`config.mk`:
```
export PLATFORM = asap7
export DESIGN_NAME = jk_down_counter_flat
export DESIGN_NICKNAME = d
export VERILOG_FILES = /design/src/rtl/jk_down_counter_pkg.sv /design/src/rtl/jk_down_counter_if.sv /design/src/rtl/jk_down_counter_jk_cell.sv /design/src/rtl/jk_down_counter.sv /design/src/flat_wrapper.sv
export SDC_FILE = /design/constraint.sdc
export NUM_CORES = 1
export LEC_CHECK = 0
export ABC_AREA = 1
export BUFFER_PORTS_ARGS = -buffer_cell BUFx4_ASAP7_75t_R
export CORE_ASPECT_RATIO = 0.5
export CORE_UTILIZATION = 26
export CORNER = BC
export DETAILED_ROUTE_END_ITERATION = 12
export RECOVER_POWER = 50
export SLEW_MARGIN = 10
export SYNTH_ARGS = -nofsm -noshare
export SYNTH_HDL_FRONTEND = slang
export SYNTH_SLANG_ARGS = --single-unit
```
`constraint.sdc`:
```
# times in ps, capacitances in fF
create_clock -name clk -period 130 [get_ports clk]
set_input_delay 13 -clock clk [delete_from_list [all_inputs] [get_ports clk]]
set_output_delay 13 -clock clk [all_outputs]
set_load 2 [all_outputs]
```
`src/rtl/jk_down_counter_pkg.sv`:
```
// ---------------------------------------------------------------------------
// jk_down_counter_pkg
//   Shared types and constants for the loadable JK down counter.
//   - DEFAULT_WIDTH : default counter / load-value width
//   - state_e       : controller state (IDLE, RUN, DONE)
//   - jk_next()     : next-state equation of a JK flip-flop
// ---------------------------------------------------------------------------
package jk_down_counter_pkg;

  localparam int DEFAULT_WIDTH = 4;

  typedef enum logic [1:0] {
    IDLE = 2'd0,
    RUN  = 2'd1,
    DONE = 2'd2
  } state_e;

  // J sets, K clears, J=K=1 toggles, J=K=0 holds.
  function automatic logic jk_next(input logic q, input logic j, input logic k);
    return (j & ~q) | (~k & q);
  endfunction

endpackage

```
`src/rtl/jk_down_counter_if.sv`:
```
// ---------------------------------------------------------------------------
// jk_down_counter_if
//   Control / status bundle of one counter stage.
//   master : drives load, din, en, auto; observes q, tc, done, busy
//   slave  : the counter itself
//   load  - parallel load strobe (starts a count)
//   din   - load value, also captured as the auto-reload value
//   en    - count enable, one decrement per enabled cycle
//   auto  - 1: reload at terminal count, 0: one-shot
//   q     - current count
//   tc    - terminal count (combinational), chains stages
//   done  - one-cycle registered pulse after each terminal event
//   busy  - counter is running
// ---------------------------------------------------------------------------
interface jk_down_counter_if #(
  parameter int WIDTH = jk_down_counter_pkg::DEFAULT_WIDTH
);
  logic             load;
  logic [WIDTH-1:0] din;
  logic             en;
  logic             auto;
  logic [WIDTH-1:0] q;
  logic             tc;
  logic             done;
  logic             busy;

  modport master (
    output load, din, en, auto,
    input  q, tc, done, busy
  );

  modport slave (
    input  load, din, en, auto,
    output q, tc, done, busy
  );
endinterface

```
`src/rtl/jk_down_counter_jk_cell.sv`:
```
// ---------------------------------------------------------------------------
// jk_cell
//   One synchronous JK flip-flop, synchronous active-high clear.
//   clk  - clock (rising edge)
//   clr  - synchronous clear, wins over J/K
//   j_i  - J input
//   k_i  - K input
//   q_o  - stored bit
// ---------------------------------------------------------------------------
module jk_cell
  import jk_down_counter_pkg::*;
(
  input  logic clk,
  input  logic clr,
  input  logic j_i,
  input  logic k_i,
  output logic q_o
);

  logic q_q;
  logic q_d;

  assign q_d = jk_next(q_q, j_i, k_i);

  always_ff @(posedge clk) begin
    if (clr) q_q <= 1'b0;
    else     q_q <= q_d;
  end

  assign q_o = q_q;

endmodule

```
`src/rtl/jk_down_counter.sv`:
```
// ---------------------------------------------------------------------------
// jk_down_counter
//   Synchronous, loadable, cascadable down counter built from JK cells.
//   One-shot or auto-reload timer; tc chains stages (lower tc -> upper en).
//   clk  - clock, all state on rising edge
//   clr  - synchronous active-high reset (priority: clr > load > count)
//   bus  - jk_down_counter_if slave: load/din/en/auto in, q/tc/done/busy out
// ---------------------------------------------------------------------------
module jk_down_counter
  import jk_down_counter_pkg::*;
#(
  parameter int WIDTH = DEFAULT_WIDTH
) (
  input  logic              clk,
  input  logic              clr,
  jk_down_counter_if.slave  bus
);

  state_e           state_q;
  logic [WIDTH-1:0] reload_q;
  logic             done_q;

  logic [WIDTH-1:0] q;
  logic [WIDTH-1:0] t;
  logic [WIDTH-1:0] j;
  logic [WIDTH-1:0] k;
  logic             q_zero;
  logic             run;
  logic             term;
  logic             cnt_en;

  assign q_zero = (q == '0);
  assign run    = (state_q == RUN);
  // Terminal logic replaces the borrow: at zero we never decrement.
  assign term   = run & bus.en & q_zero;
  assign cnt_en = run & bus.en & ~q_zero;

  // Down-count toggle terms: bit i flips when every lower bit is zero.
  for (genvar i = 0; i < WIDTH; i++) begin : g_tog
    if (i == 0) begin : g_lsb
      assign t[i] = cnt_en;
    end else begin : g_upper
      assign t[i] = cnt_en & (q[i-1:0] == '0);
    end
  end

  // J/K steering: load, reload or toggle; otherwise hold (J=K=0).
  always_comb begin
    j = '0;
    k = '0;
    if (bus.load) begin
      j = bus.din;
      k = ~bus.din;
    end else if (term && bus.auto) begin
      j = reload_q;
      k = ~reload_q;
    end else if (cnt_en) begin
      j = t;
      k = t;
    end
  end

  jk_cell u_cell [WIDTH-1:0] (
    .clk (clk),
    .clr (clr),
    .j_i (j),
    .k_i (k),
    .q_o (q)
  );

  // Controller: state, reload value and the done pulse.
  always_ff @(posedge clk) begin
    if (clr) begin
      state_q  <= IDLE;
      reload_q <= '0;
      done_q   <= 1'b0;
    end else if (bus.load) begin
      reload_q <= bus.din;
      if (bus.din == '0) begin
        // Zero load expires immediately.
        state_q <= DONE;
        done_q  <= 1'b1;
      end else begin
        state_q <= RUN;
        done_q  <= 1'b0;
      end
    end else begin
      unique case (state_q)
        RUN: begin
          if (bus.en && q_zero) begin
            done_q <= 1'b1;
            if (!bus.auto) state_q <= DONE;
          end else begin
            done_q <= 1'b0;
          end
        end
        default: done_q <= 1'b0;
      endcase
    end
  end

  assign bus.q    = q;
  assign bus.tc   = term;
  assign bus.done = done_q;
  assign bus.busy = run;

endmodule

```
`src/flat_wrapper.sv`:
```
// flat-port wrapper written by rule: the top's interface ports become plain ports
module jk_down_counter_flat import jk_down_counter_pkg::*;
#(
  parameter int WIDTH = DEFAULT_WIDTH
)
  (clk, clr, bus_load, bus_din, bus_en, bus_auto, bus_q, bus_tc, bus_done, bus_busy);
  jk_down_counter_if #(.WIDTH(WIDTH)) bus_i ();
  input  logic clk;
  input  logic clr;
  input wire logic [$bits(bus_i.load)-1:0] bus_load;
  input wire logic [$bits(bus_i.din)-1:0] bus_din;
  input wire logic [$bits(bus_i.en)-1:0] bus_en;
  input wire logic [$bits(bus_i.auto)-1:0] bus_auto;
  output wire logic [$bits(bus_i.q)-1:0] bus_q;
  output wire logic [$bits(bus_i.tc)-1:0] bus_tc;
  output wire logic [$bits(bus_i.done)-1:0] bus_done;
  output wire logic [$bits(bus_i.busy)-1:0] bus_busy;
  assign bus_i.load = bus_load;
  assign bus_i.din = bus_din;
  assign bus_i.en = bus_en;
  assign bus_i.auto = bus_auto;
  assign bus_q = bus_i.q;
  assign bus_tc = bus_i.tc;
  assign bus_done = bus_i.done;
  assign bus_busy = bus_i.busy;
  jk_down_counter #(.WIDTH(WIDTH)) u_core (.clk(clk), .clr(clr), .bus(bus_i));
endmodule
```
---- After elaboration in Yosys (flattened, before gate mapping) ----
Cells that the tools add are included.
word-level totals
  register bits ........................... 11
  latch bits .............................. 0
  memory bits (writable) .................. 0
  ROM bits ................................ 0
  bits of input ports ..................... 9
  output and inout port bits .............. 7
  memories kept ........................... 0
operators by class
  add/sub/neg operators ................... 0
  $mul .................................... 0
  div/mod/pow operators ................... 0
  $lt $le $gt $ge ......................... 0
  eq/ne operators ......................... 2
  shift operators ......................... 0
  mux-type cells .......................... 14
  bitwise logic cells ..................... 29
  reductions and logical operators ........ 9
operator list
  cell                                                                   count
  4-bit 2-to-1 mux                                                       5
  1-bit bitwise AND                                                      14
  2-bit 2-to-1 mux                                                       5
  1-bit NOT                                                              9
  4-bit logical NOT                                                      2
  4-bit NOT                                                              2
  1-bit 2-to-1 mux                                                       4
  1-bit OR                                                               4
  2-bit nonzero test                                                     2
  3-bit logical NOT                                                      1
  3-bit AND reduction                                                    1
  2-bit by 1-bit equality test with 1-bit output, second input constant  1
  1-bit logical AND                                                      2
  2-bit logical NOT                                                      1
  2-bit inequality test, second input constant                           1

---- Longest topological paths before layout ----
Gate-level depths: netlist (run 1).
  depth after elaboration ................. 10
  gate-level depth with buffers ........... 7

---- Modules after synthesis ----
Synthesis (run 1) repeated with hierarchy kept, for this count alone.
second synthesis, totals
  cell total of the unflattened synthesis .. 110
  area, all modules ....................... 12.801 sq um
by module, submodules not included
  module           times used  cells an instance  area an instance (sq um)  sequential area each (sq um)
  jk_down_counter  1           82                 9.302                     2.041
  jk_cell          4           7                  0.875                     0.292

---- Worst setup path before layout (run 1) ----
Ideal clock, no wire load.
  path kind ............................... reg-to-reg
  start ................................... register u_core.u_cell[2].q_q
  end ..................................... register u_core.state_q[0]
  data arrival time ....................... 135.2 ps
  data required time ...................... 115.4 ps
  slack ................................... -19.8 ps
  stages on the path, launching flop included .. 8
  path buffers ............................ 0
  period minus slack after synthesis ...... 149.8 ps
  path through ............................ DFFHQNx1 > AND2x4 > NAND2x2 > NOR2x2 > NOR2x2 > AO21x1 > NAND2x1 > AOI21x1
between the ends
  longest elaborated chain between the ends .. 4
RTL lines
  what                           RTL line                       RTL
  start, declared                jk_down_counter_jk_cell.sv:20  logic q_q;
  start signal, assigned         jk_down_counter_jk_cell.sv:27  else q_q <= q_d;
  4-bit logical NOT              jk_down_counter.sv:32          assign q_zero = (q == '0);
  1-bit logical AND              jk_down_counter.sv:90          if (bus.en && q_zero) begin
  2-bit nonzero test (no line)   --
  3-bit AND reduction (no line)  --
  end signal, assigned           jk_down_counter.sv:81          state_q <= DONE;
  end signal, assigned           jk_down_counter.sv:84          state_q <= RUN;
  end signal, assigned           jk_down_counter.sv:92          if (!bus.auto) state_q <= DONE;
  end, declared                  jk_down_counter.sv:19          state_e state_q;
No other way between the ends.
A chain may end at the register's enable or synchronous reset.

---- Worst setup path in the final report (run 1) ----
  start ................................... register u_core.u_cell[0].q_q
  end ..................................... register u_core.u_cell[2].q_q
between the ends
  longest elaborated chain between the ends .. 10
  elaborated cells on any way between the ends .. 16
  those cells by class .................... mux (5); bitwise (8); reduce/logical (3)
RTL lines
  what                    RTL line                       RTL
  start, declared         jk_down_counter_jk_cell.sv:20
  start signal, assigned  jk_down_counter_jk_cell.sv:27
  4-bit logical NOT       jk_down_counter.sv:32
  1-bit NOT               jk_down_counter.sv:36          assign cnt_en = run & bus.en & ~q_zero;
  1-bit bitwise AND       jk_down_counter.sv:36
  1-bit bitwise AND       jk_down_counter.sv:43          assign t[i] = cnt_en & (q[i-1:0] == '0);
  4-bit 2-to-1 mux        jk_down_counter.sv:57          end else if (cnt_en) begin
  4-bit 2-to-1 mux        jk_down_counter.sv:54          end else if (term && bus.auto) begin
  4-bit 2-to-1 mux        jk_down_counter.sv:51          if (bus.load) begin
  1-bit NOT               jk_down_counter_pkg.sv:20      return (j & ~q) | (~k & q);
  1-bit bitwise AND       jk_down_counter_pkg.sv:20
  1-bit OR (*)            jk_down_counter_pkg.sv:20
Mark *: on every way between the ends. The rest lies on a longest branch, timed or not.

==> results of run 1 <==
-- metal layers --
metal,share of wire [%],up-vias,global-route usage [%]
M1,-,296,-
M7,0,-,0
M3,46,30,5.97
M2,42,350,7.79
M6,0,0,0
M4,5.5,13,0.739
M5,5.5,0,2.23
-- placed cells by master, fill, tap and decap left out --
cell	instances
BUFx3	15
NOR2x1	4
BUFx4f	1
AOI211x1	1
AND2x2	2
NAND2x1	7
INVx2	3
OR4x1	1
INVx1	9
DFFHQNx1	10
AO21x1	3
OAI21x1	3
NAND2x2	2
NOR2x2	2
AND2x4	3
NAND3x1	1
BUFx4	12
AND3x1	1
BUFx2	5
AOI21x1	8
AO21x2	1
OA21x2	4
NAND3x2	2
INVx3	1
BUFx6f	6
DFFHQNx2	1
-- flip-flops by register name, indices dropped and copies added (netlist names) --
signal,flops
u_core.reload_q,4
u_core.u_cell.q_o,4
u_core.state_q,2
u_core.bus.done,1
-- power groups by stage --
stage	Sequential, W	Clock (W)	Combinational (W)
final	0.000142	0.0000843	0.000110
after global routing	0.000142	0.0000905	0.000114
after CTS	0.000142	0.0000861	0.000102
after detailed placement	0.000146	0	0.0000922
after global placement	0.000145	0	0.0000928
after floorplan	0.000147	0	0.0000586
-- cells by family after synthesis --
logic type,Yosys count,share of synthesized area [%]
and+or+nand+nor,25,31.1
AOI/OAI and AO/OA,20,23.7
buffers and inverters,19,10.8
DFF,11,34.4
-- area by class of cell --
cell class	instances	area [sq um]
Timing Repair Buffer	35	3.60
Inverter	13	0.642
Multi-Input combinational cell	45	5.32
Tap cell	30	0.875
Sequential cell	11	3.22
Clock buffer	4	0.292
Fill cell	167	20.2
-- worst paths after layout --
check | startpoint | end | slack, ps | depth (start not counted)
max reg2reg | u_core.u_cell[0].q_o | u_core.u_cell[2].q_o | -18 | 7
max | u_core.u_cell[0].q_o | u_core.u_cell[2].q_o | -18 | 7
min reg2reg | u_core.reload_q[3] | u_core.reload_q[3] | 35 | 1
min | bus_din[2] | u_core.u_cell[2].q_o | 4 | 3
-- critical path: stages, from the launching register on --
cell,delay (ps)
DFFHQNx1,41
AND2x4,19
NAND2x2,12
BUFx3,15
NAND3x1,8
BUFx3,15
OA21x2,17
AOI211x1,10
-- per-stage QoR --
step | area [sq um] | cells | power (W)
2_1_floorplan | 9.35 | 75 | 0.000205
3_3_place_gp | 12.2 | 124 | 0.000238
3_5_place_dp | 12.2 | 124 | 0.000238
4_1_cts | 13.3 | 135 | 0.000330
5_1_grt | 14.0 | 138 | 0.000347
6_report | 14.0 | 138 | 0.000336
-- what timing repair did --
| action | in CTS | in global routing |
|---|---|---|
| setup buffers | 6 | 5 |
| endpoints found under the setup margin | 9 | 11 |
| resized for setup | 5 | 11 |
| endpoints found under the hold margin | 5 | 0 |
| pin swaps | 6 | 8 |
| hold buffers | 1 | 0 |
==> impl_summary.md, run 1 <==
Worst setup path
The critical path data required time is about 150 ps. STA classifies the critical path endpoint as a register. Of all nets on the critical path, the largest fanout is 3.

For the worst setup path, the data arrival time is 167 ps. The startpoint class of the critical path is a register. The worst setup path is of the register to register kind.

Clocking
The number of buffers created by CTS is 3. For the worst-skew pair, the clock arrives at the later sink with an insertion delay of between 20 and 30 ps. Clock-pin slew was measured on the worst setup and hold paths at between 15 and 20 ps. TritonCTS built the clock tree. The clock drives 11 sinks.

The root buffer cell chosen for the clock tree is BUFx2. The clock passes through at most 2 buffers. The CTS H-tree depth is 1.

Finish
The repair_antennas step left the layout with diodes totalling 0. The share of final-layout standard cells stronger than drive strength 1 is a little under three fifths. Cells fill around 40% of the core in the end.

Relative to the synthesized area, the layout overhead comes to 49.5%. The number of nets in the final layout is about 120.

Timing
The number of endpoints with negative hold slack in the final report is 0. The clock arrives with about 1.5 ps of skew. The transition time at the pin with the least slew margin is 28.5 ps. Setup repair after global routing could not meet its margin everywhere. The part of the cycle the worst path needs is 114%. The worst-case hold slack is approximately 4.4 ps.

The remaining max-slew budget at the tightest pin is around nine tenths. The worst path in the final design needs a cycle of about 150 ps, including I/O delays and setup. The setup TNS after final layout is -103 ps. The maximum operating frequency is roughly 6800 MHz. Setup slack on the critical path of the routed design comes to -17.8 ps. The setup violation total in the final timing report is 9. The final max-slew violation count is 0.

Global route
The number of global-route vias before repair is roughly 650. Entering global routing, the biggest net connects 8 pins. The global routing usage summed across all routing layers is approximately 3.4%.

The sum of overflow across all layers after global routing is 0. The first-pass GRT wire length is 273 um.

Die
The die is 6.24 um tall. The core box area is 34.1 sq um. The count of boundary I/O pins is 16. The initial standard-cell utilization of the core is 27.4%.

The area of the die is between 60 and 70 sq um. The initialized floorplan defines 15 standard-cell rows. The die is around 10 um wide.

Route
The number of DRC violations after detailed routing is 0. The routed length on M4 is ~9 um. The count of nets left with antenna violations once routing finished came out at 0. The wire length on M3 is 76 um. The M2 wire length is 69 um.

The total wire length after detailed routing is roughly 170 um. The post-detailed-route wirelength per cell is about 1.2 um. After the first detailed-routing iteration, the DRC count stood at 13. The routed via count divided by cell count is between 4 and 5. The routed via count is just under 700. The number of iterations in the first detailed-routing pass is 2.

Pwr
IR analysis of the VDD net gives a maximum drop of around 3.8 mV. Sequential cells account for approximately 42% of the total power. The combinational share of power is ~33%. Net switching is 29.4% of the power. The switching power total is 0.0000987 W. In this run, the clock network consumes 25.1% of the power. The internal portion of the total power is ~0.00024 W. Power spread over the standard cell area amounts to approximately 24000 nW/um^2. The leakage power is approximately 9.5 nW.

Placed design
Routability-driven placement finished with a final weighted congestion of between 0.4 and 0.5. Timing analysis after detailed placement gives a worst setup slack of -16.1 ps. The total half-perimeter wirelength after legalization and detailed placement is between 100 and 150 um. The number of buffers added on ports is 15.

Synth
For this run, the number of Yosys warnings is 1. The synthesized area per cell is 0.124 sq um. The top flip-flop cell by instance count after synthesis is DFFHQNx1.

The count of different cell masters after synthesis is 18. In the synthesized netlist the async set-or-reset flop fraction comes to 0%. The share of synthesized area in the top cell type comes to 34.4%. The cell area after synthesis is roughly 9.3 sq um.

Sequential elements use roughly 34% of the synthesized area. The most common cell in the netlist is INVx1. Ranked by instance count, the synthesized netlist is headed by INVx1 (13), DFFHQNx1 (11), AOI21x1 (8).

The register bit count reported by yosys is 11. After synthesis, the cell types taking the most area are DFFHQNx1 (34%), AOI21x1 (10%), NAND2x1 (6.6%). When the netlist entered floorplanning its net count stood at 84. The largest total area in the synthesized netlist belongs to DFFHQNx1. The synthesized instance count is 75.

Outcome
The final reports fail on negative setup slack. The run finished, with violations left.

Worst hold path
The class of the tightest hold or removal check is input port to register.

Job
The max-capacitance violation count is 0.
Note: power is estimated with default switching activity, not from simulation.
==> inputs of run 2 (changes only) <==
- PLACE_DENSITY_LB_ADDON: unset -> 0.3
- TNS_END_PERCENT: unset -> 5
==> impl_summary.md, run 2 (synthesized netlist as in run 1, its figures left out) <==
Outcome
The flow ran to the end, but the final reports show violations. The final reports fail on negative hold slack, negative setup slack.

Finish
In the final design database the tool counted approximately 110 nets. The layout overhead on the synthesized area is 44.5%. The most common cell after layout, fill and taps aside is BUFx4. The number of antenna diodes in the final layout is 0. Leaving out fill and tap cells, the most frequent cells in the layout are BUFx4 (12), BUFx3 (11), DFFHQNx1 (11). The final-layout fill cell count is about 180. The area of all sequential standard cells is between 3 and 4 sq um. The share of final-layout standard cells stronger than drive strength 1 is a little over 50%. The multi-input combinational cells in the finished layout cover a total of 5.19 sq um. Once layout is done, the placed cells without fillers occupy approximately 13 sq um.

The finished layout holds roughly 130 standard cells, fillers aside.

Clocking
The clock net in this run drives a total of 11 sinks. For the worst-skew pair, the clock arrives at the later sink with an insertion delay of 30 ps. In this run the number of H-tree levels came out at 1. The tree is rooted in a BUFx2. In this run the deepest clock path goes through 2 buffers. The clock tree from TritonCTS is built. The number of hold buffers added after CTS is 1. The number of buffers created by CTS is 3. The clock-pin slew on the worst setup and hold paths is 16 ps.

Timing
The maximum operating frequency is around 7000 MHz. Setup repair after global routing could not meet its margin everywhere. The setup violation total in the final timing report is 10.

The final max-slew violation count was 0. In this run the tightest slew margin relative to its limit is 80.0%. The post-route clock skew is 1.44 ps. The setup TNS after final layout is -106 ps. The part of the cycle the worst path needs is 113%.

Counting I/O delays and the setup requirement, the final critical path takes between 100 and 150 ps. The transition time at the pin with the least slew margin is 63.9 ps. The number of endpoints with negative hold slack in the final report came to 4. The worst-case hold slack is -4.03 ps.

Setup slack on the critical path of the routed design comes to -16.3 ps.

Route
Using the TritonRoute via totals, the vias-per-cell ratio works out to approximately 5.1. The pre-antenna-repair detailed-routing pass consisted of 2 iterations. The wire length on M3 is 65 um.

In the detailed route, the total length drawn on M4 is roughly 5 um. After detailed routing, the average wire length per cell comes to about 1.2 um. The final layout contains routed wiring with a total length of approximately 160 um. The count of nets left with antenna violations once routing finished came out at 0. The routed via count is between 600 and 700. The DRC violation total after the first TritonRoute iteration is 1. The M2 wire length is approximately 73 um.

The number of DRC violations after detailed routing is 0.

Worst setup path
The critical path data required time is between 150 and 200 ps. The worst reg-to-reg setup slack is -16 ps. In this run the critical register-to-register path is captured at u_core.state_q[0]. The end of the critical path is u_core.state_q[0]. The path depth of the worst reg2reg path is 8. Along the worst path, the maximum fanout reaches 3. The most critical setup path has its startpoint at u_core.u_cell[3].q_o. Data on the critical path arrives at its endpoint at 168 ps. The worst register-to-register path begins at u_core.u_cell[3].q_o. STA classifies the critical path endpoint as a register. The worst setup path is launched from a register.

The critical path is of the register to register type.

Global route
Global routing consumed, on the M3 layer, under 10% of the routing resources. The M2 usage is under 10%. Global routing consumed, on the M4 layer, 1.48% of the routing resources. The number of global-route vias before repair is ~700.

Global routing finished with a remaining overflow of 0. The global routing usage summed across all routing layers is around 3.4%. Entering global routing, the biggest net connects 10 pins. The global routing stage identified its most utilized layer as M2. The first global-routing pass estimated roughly 280 um of wire.

Placed design
The total instance count after detailed placement is ~130. The final weighted congestion in routability-driven placement is 0.505. The placed cell area is between 10 and 15 sq um. Port buffering added 15 buffers. Once detailed placement completed, the half-perimeter wirelength came to roughly 130 um.

Pwr
The clock network is responsible for between 20% and 30% of the overall power. Combinational logic is responsible for a little under a third of the overall power. In this run switching power makes up 29.7% of total power. The analysis attributes to cell leakage a power of around 9 nW. VDD sags by at most 3.70 mV. The power share of the sequential group is 42.4%. The switching power total is 0.0000990 W. Total power for the finished layout comes to around 0.00033 W.

The internal power summed over all cells is 0.000234 W. The power per cell area is roughly 25000 nW/um^2.

Job
The max-capacitance violation count is 0.

Die
The width of the die is about 10 um. The number of placement rows is 15. The die covers between 60 and 70 sq um. The count of boundary I/O pins is 16.

The die is between 6 and 7 um tall. The core box area is 34.1 sq um. The initial standard-cell utilization of the core is between 20% and 30%.

Worst hold path
The number of cells on the worst hold path is 2. The worst hold path belongs to the class input port to register.
==> run 2: cell count changes in the layout (fill, tap and decap cells not counted) <==
| cell | previous run | this run |
|---|---|---|
| BUFx3 | 15 | 11 |
| DFFHQNx1 | 10 | 11 |
| DFFHQNx2 | 1 | 0 |
| INVx2 | 3 | 2 |
| INVx4 | 0 | 1 |
| NAND3x1 | 1 | 2 |
| NAND3x2 | 2 | 1 |
==> run 2: final cells by class <==
cell class	count	share of cell area, %
sequential	11	23.8
clock buffer	4	2.16
multi-input combinational	45	38.5
inverter	13	4.97
tap	30	6.49
timing repair buffer	31	24.1
==> run 2: power groups by stage <==
stage | clock network (W) | logic (W) | registers, W
6_report | 0.0000862 | 0.000106 | 0.000141
5_1_grt | 0.0000926 | 0.000110 | 0.000141
4_1_cts | 0.0000887 | 0.000101 | 0.000141
3_5_place_dp | 0 | 0.0000923 | 0.000145
3_3_place_gp | 0 | 0.0000924 | 0.000145
2_1_floorplan | 0 | 0.0000586 | 0.000147
==> run 2: through the flow <==
step / utilization, % / worst slack [ps]
2_1_floorplan: - / -19.8
3_3_place_gp: 35.9 / -16.8
3_5_place_dp: 35.9 / -16.4
4_1_cts: 38.6 / -18.5
5_1_grt: 39.5 / -21.6
6_report: 39.5 / -16.3
==> run 2: worst max-delay path, stage by stage, from the launching register on <==
cell	delay [ps]
DFFHQNx1	41
AND2x4	18
NAND2x2	12
NOR2x2	10
BUFx6f	16
NOR2x2	7
AO21x2	15
NAND2x1	8
AOI21x1	9
==> run 2: worst min path at each step <==
stage	startpoint	end
final	clr	u_core.u_cell[1].q_o
after global routing	clr	u_core.u_cell[1].q_o
after CTS	clr	u_core.state_q[0]
after detailed placement	clr	u_core.reload_q[1]
after global placement	clr	u_core.state_q[0]
after floorplan	bus_din[2]	u_core.u_cell[2].q_o
==> run 2: per-layer routing <==
layer | share of wire (%) | up-vias
M2 | 46 | 356
M4 | 3.2 | 12
M3 | 41 | 20
M6 | 0 | 0
M5 | 8.2 | 0
M7 | 0 | -
M1 | - | 289
==> run 2: timing repair <==
action | CTS | global route
endpoints found under the setup margin | 9 | 12
pin swaps | 6 | 1
gates resized for setup | 10 | 8
endpoints found under the hold margin | 5 | 4
setup buffers | 3 | 1
==> inputs of run 3 (changes only) <==
- ABC_AREA: 1 -> unset
==> impl_summary.md, run 3 <==
Outcome
The flow ran to the end, but the final reports show violations. The final reports fail on negative setup slack.

Placed design
The total half-perimeter wirelength after legalization and detailed placement is around 150 um. The total instance count after detailed placement is between 100 and 150. Prior to clock tree synthesis, the placed netlist has a worst setup slack of -25.1 ps. The number of buffers added on ports is 15. The final weighted congestion in routability-driven placement is approximately 0.52.

Global route
The M3 routing resource usage after global routing is 7.71%. The first global-routing pass estimated 312 um of wire. The M2 usage is a little over 8%.

The number of global-route vias before repair came to about 770. After global routing the overflow that remains totals 0. Entering global routing, the biggest net connects 17 pins. M2 is the most crowded layer. In the global route stage, M4 resource usage came out at between 1.5 and 2%. The global routing usage summed across all routing layers is under 10%.

Timing
Setup repair after global routing could not meet its margin everywhere. At the pin with the least slew margin, the transition time is roughly 34 ps. In this run the tightest slew margin relative to its limit is between 80% and 90%. The clock arrives with 1.74 ps of skew. The number of endpoints with negative hold slack in the final report is 0.

The setup violation total in the final timing report is 11. The slack of the critical path is -38.1 ps. Timing would allow up to 5950 MHz. The worst-case hold slack is 6.90 ps. The part of the cycle the worst path needs is 129%. The final max-slew violation count is 0. The clock period minus final worst setup slack is between 150 and 200 ps.

Pwr
VDD sags by at most 4.02 mV. For this design the ratio of total power to cell area is about 26000 nW/um^2. The post-route total power is 0.000343 W.

In this run the static leakage power is around 8.6 nW.

Worst setup path
The reg-to-reg critical path endpoint is u_core.u_cell[2].q_o. STA classifies the critical path endpoint as an output port. The startpoint class of the critical path is a register. The maximum net fanout on the critical path is 2.

The path depth of the worst reg2reg path is 5. The worst reg-to-reg setup slack is -31 ps. The class of the most critical setup path is register to output port. For the worst setup path, the data required time is between 100 and 150 ps. The worst flop-to-flop path startpoint is u_core.u_cell[1].q_o. Data on the critical path arrives at its endpoint at around 160 ps.

Route
The routed layout has roughly 760 vias. The first TritonRoute pass finished after 3 iterations. After detailed routing, the average wire length per cell comes to ~1.4 um.

The number of DRC violations after detailed routing is 0. The antenna violation net count after detailed routing is 0. The total wire length after detailed routing is 186 um. In this run, the number of DRC markers left after iteration 0 of detailed routing was 4. After detailed routing, the number of vias per cell comes to approximately 5.5.

The wire length on M3 is between 80 and 90 um. The M2 wire length is approximately 77 um. Detailed routing placed a total of about 11 um of wire on M4.

Synth
The cell count after synthesis came out at 77. The synthesized area per cell is approximately 0.12 sq um. The part of the Yosys area used for sequential elements is a little over a third. After synthesis, the cell types taking the most area are DFFHQNx1 (35%), OA21x2 (8.8%), INVx1 (6.6%).

Counting every net in the synthesized netlist gives 86. In this run the cell area of the synthesized design comes to just over 9 sq um. Counting distinct cell types in the post-synthesis netlist gives 25.

The area share of the largest cell type after synthesis is roughly a third. By count the netlist is led by INVx1 (14), DFFHQNx1 (11), OA21x2 (8). The synthesis warning total is 1.

The top flip-flop cell by instance count after synthesis is DFFHQNx1. The biggest area contributor in the post-synthesis netlist is DFFHQNx1. The most common cell in the netlist is INVx1. The register bit count reported by yosys is 11. For this run, asynchronously set or reset flops after synthesis account for 0%.

Worst hold path
The number of cells on the worst hold path is 3. The capture endpoint of the worst hold path is u_core.state_q[1]. In this run the worst hold path is classified as input port to register. The worst hold path begins at clr.

Die
The count of boundary I/O pins is 16. Once the floorplan was initialized, standard cells occupied 27.2% of the core. The core box area is roughly 34 sq um. The floorplan step defined a die boundary enclosing 64.8 sq um.

The number of placement rows is 15. The vertical extent of the die is a little over 6 um. The width of the die is around 10 um.

Finish
The most common cell after layout, fill and taps aside is BUFx3. For this run, the number of standard cells in the final layout without fillers is between 100 and 150. The library cells used most frequently in the layout, excluding fill and tap cells, are BUFx3 (13), INVx1 (11), BUFx4 (11), DFFHQNx1 (11), OA21x2 (8). 0 antenna diodes ended up in the layout. The fraction of the core area covered by cells at the end of the flow is around two fifths.

The number of nets in the final layout is between 100 and 150. From synthesis to final layout, the design area changed by 45.2%. The share of final-layout standard cells stronger than drive strength 1 is 56.1%.

Clocking
The clock sink count is 11. The later-pin clock latency in the skew report is 30 ps. TritonCTS built the clock tree. The maximum buffer depth of the clock tree is 2. CTS placed an instance of BUFx2 at the clock tree root. Counting the buffers created by CTS gives 3. After clock tree synthesis, the clock-pin slew on the worst setup and hold paths is 16 ps. In this run the number of H-tree levels came out at 1.

Job
The max-capacitance violation count is 0.
-- run 3: cell types whose count changed in the layout (fill, tap and decap cells not counted), moves of 3 or more --
cell and change:
AND2x2 +3, OA21x2 +4, AOI21x1 -7, NAND2x1 -5
OR4x1 +3
-- run 3: how the worst max path moves through the flow --
stage               slack (ps)  cells after the start            startpoint              endpoint
floorplan                  -39                      4  u_core.u_cell[2].q_o  u_core.u_cell[2].q_o
global placement           -24                      5  u_core.u_cell[1].q_o     u_core.state_q[0]
detailed placement         -25                      5  u_core.u_cell[1].q_o     u_core.state_q[0]
CTS                        -38                      4  u_core.u_cell[1].q_o                bus_tc
global route               -43                      4  u_core.u_cell[1].q_o                bus_tc
finish                     -38                      4  u_core.u_cell[1].q_o                bus_tc
-- run 3: kinds of logic (layout without fill, tap and decap cells) --
group / count (synthesis) / count (layout) / synth area share [%]
buf+inv: 20 / 50 / 12.3
compound gates: 18 / 18 / 23.5
flops: 11 / 11 / 34.8
simple gates: 27 / 27 / 27.6
xor+xnor: 1 / 1 / 1.74
-- run 3: worst max-delay path, cell delays in order (launching register included) --
cell      delay [ps]
DFFHQNx1          42
AND4x2            29
BUFx3             14
AND4x1            24
BUFx4f            16
-- run 3: cell type report --
class	instances	area, sq um
fillers	170	20.5
flip-flops and latches	11	3.21
multi-input cells	46	5.12
inverters	14	0.656
well taps	30	0.875
repair buffers	32	3.25
clock buffers	4	0.292
-- run 3: timing repair --
action / in CTS / in global routing
gates cloned: 0 / 0
resized for setup: 11 / 1
hold buffers: 1 / 0
endpoints found under the setup margin: 11 / 12
endpoints found under the hold margin: 1 / 0
pin swaps: 3 / 1
setup buffers: 3 / 0
-- run 3: through the flow --
| step | instance area [sq um] | TNS, ps |
|---|---|---|
| 2_1_floorplan | 9.40 | -200 |
| 3_3_place_gp | 12.5 | -135 |
| 3_5_place_dp | 12.5 | -139 |
| 4_1_cts | 13.4 | -214 |
| 5_1_grt | 13.4 | -263 |
| 6_report | 13.4 | -215 |
-- run 3: metal layers --
layer,share of wire [%],up-vias
M1,-,319
M2,41,393
M3,44,33
M4,5.9,14
M5,7.5,0
M6,0,0
M7,0,-
-- run 3: where the power goes --
| part | total, W | internal, W | switching [W] |
|---|---|---|---|
| logic | 0.000117 | 0.0000685 | 0.0000482 |
| registers | 0.000142 | 0.000137 | 0.00000488 |
| clock network | 0.0000851 | 0.0000408 | 0.0000443 |
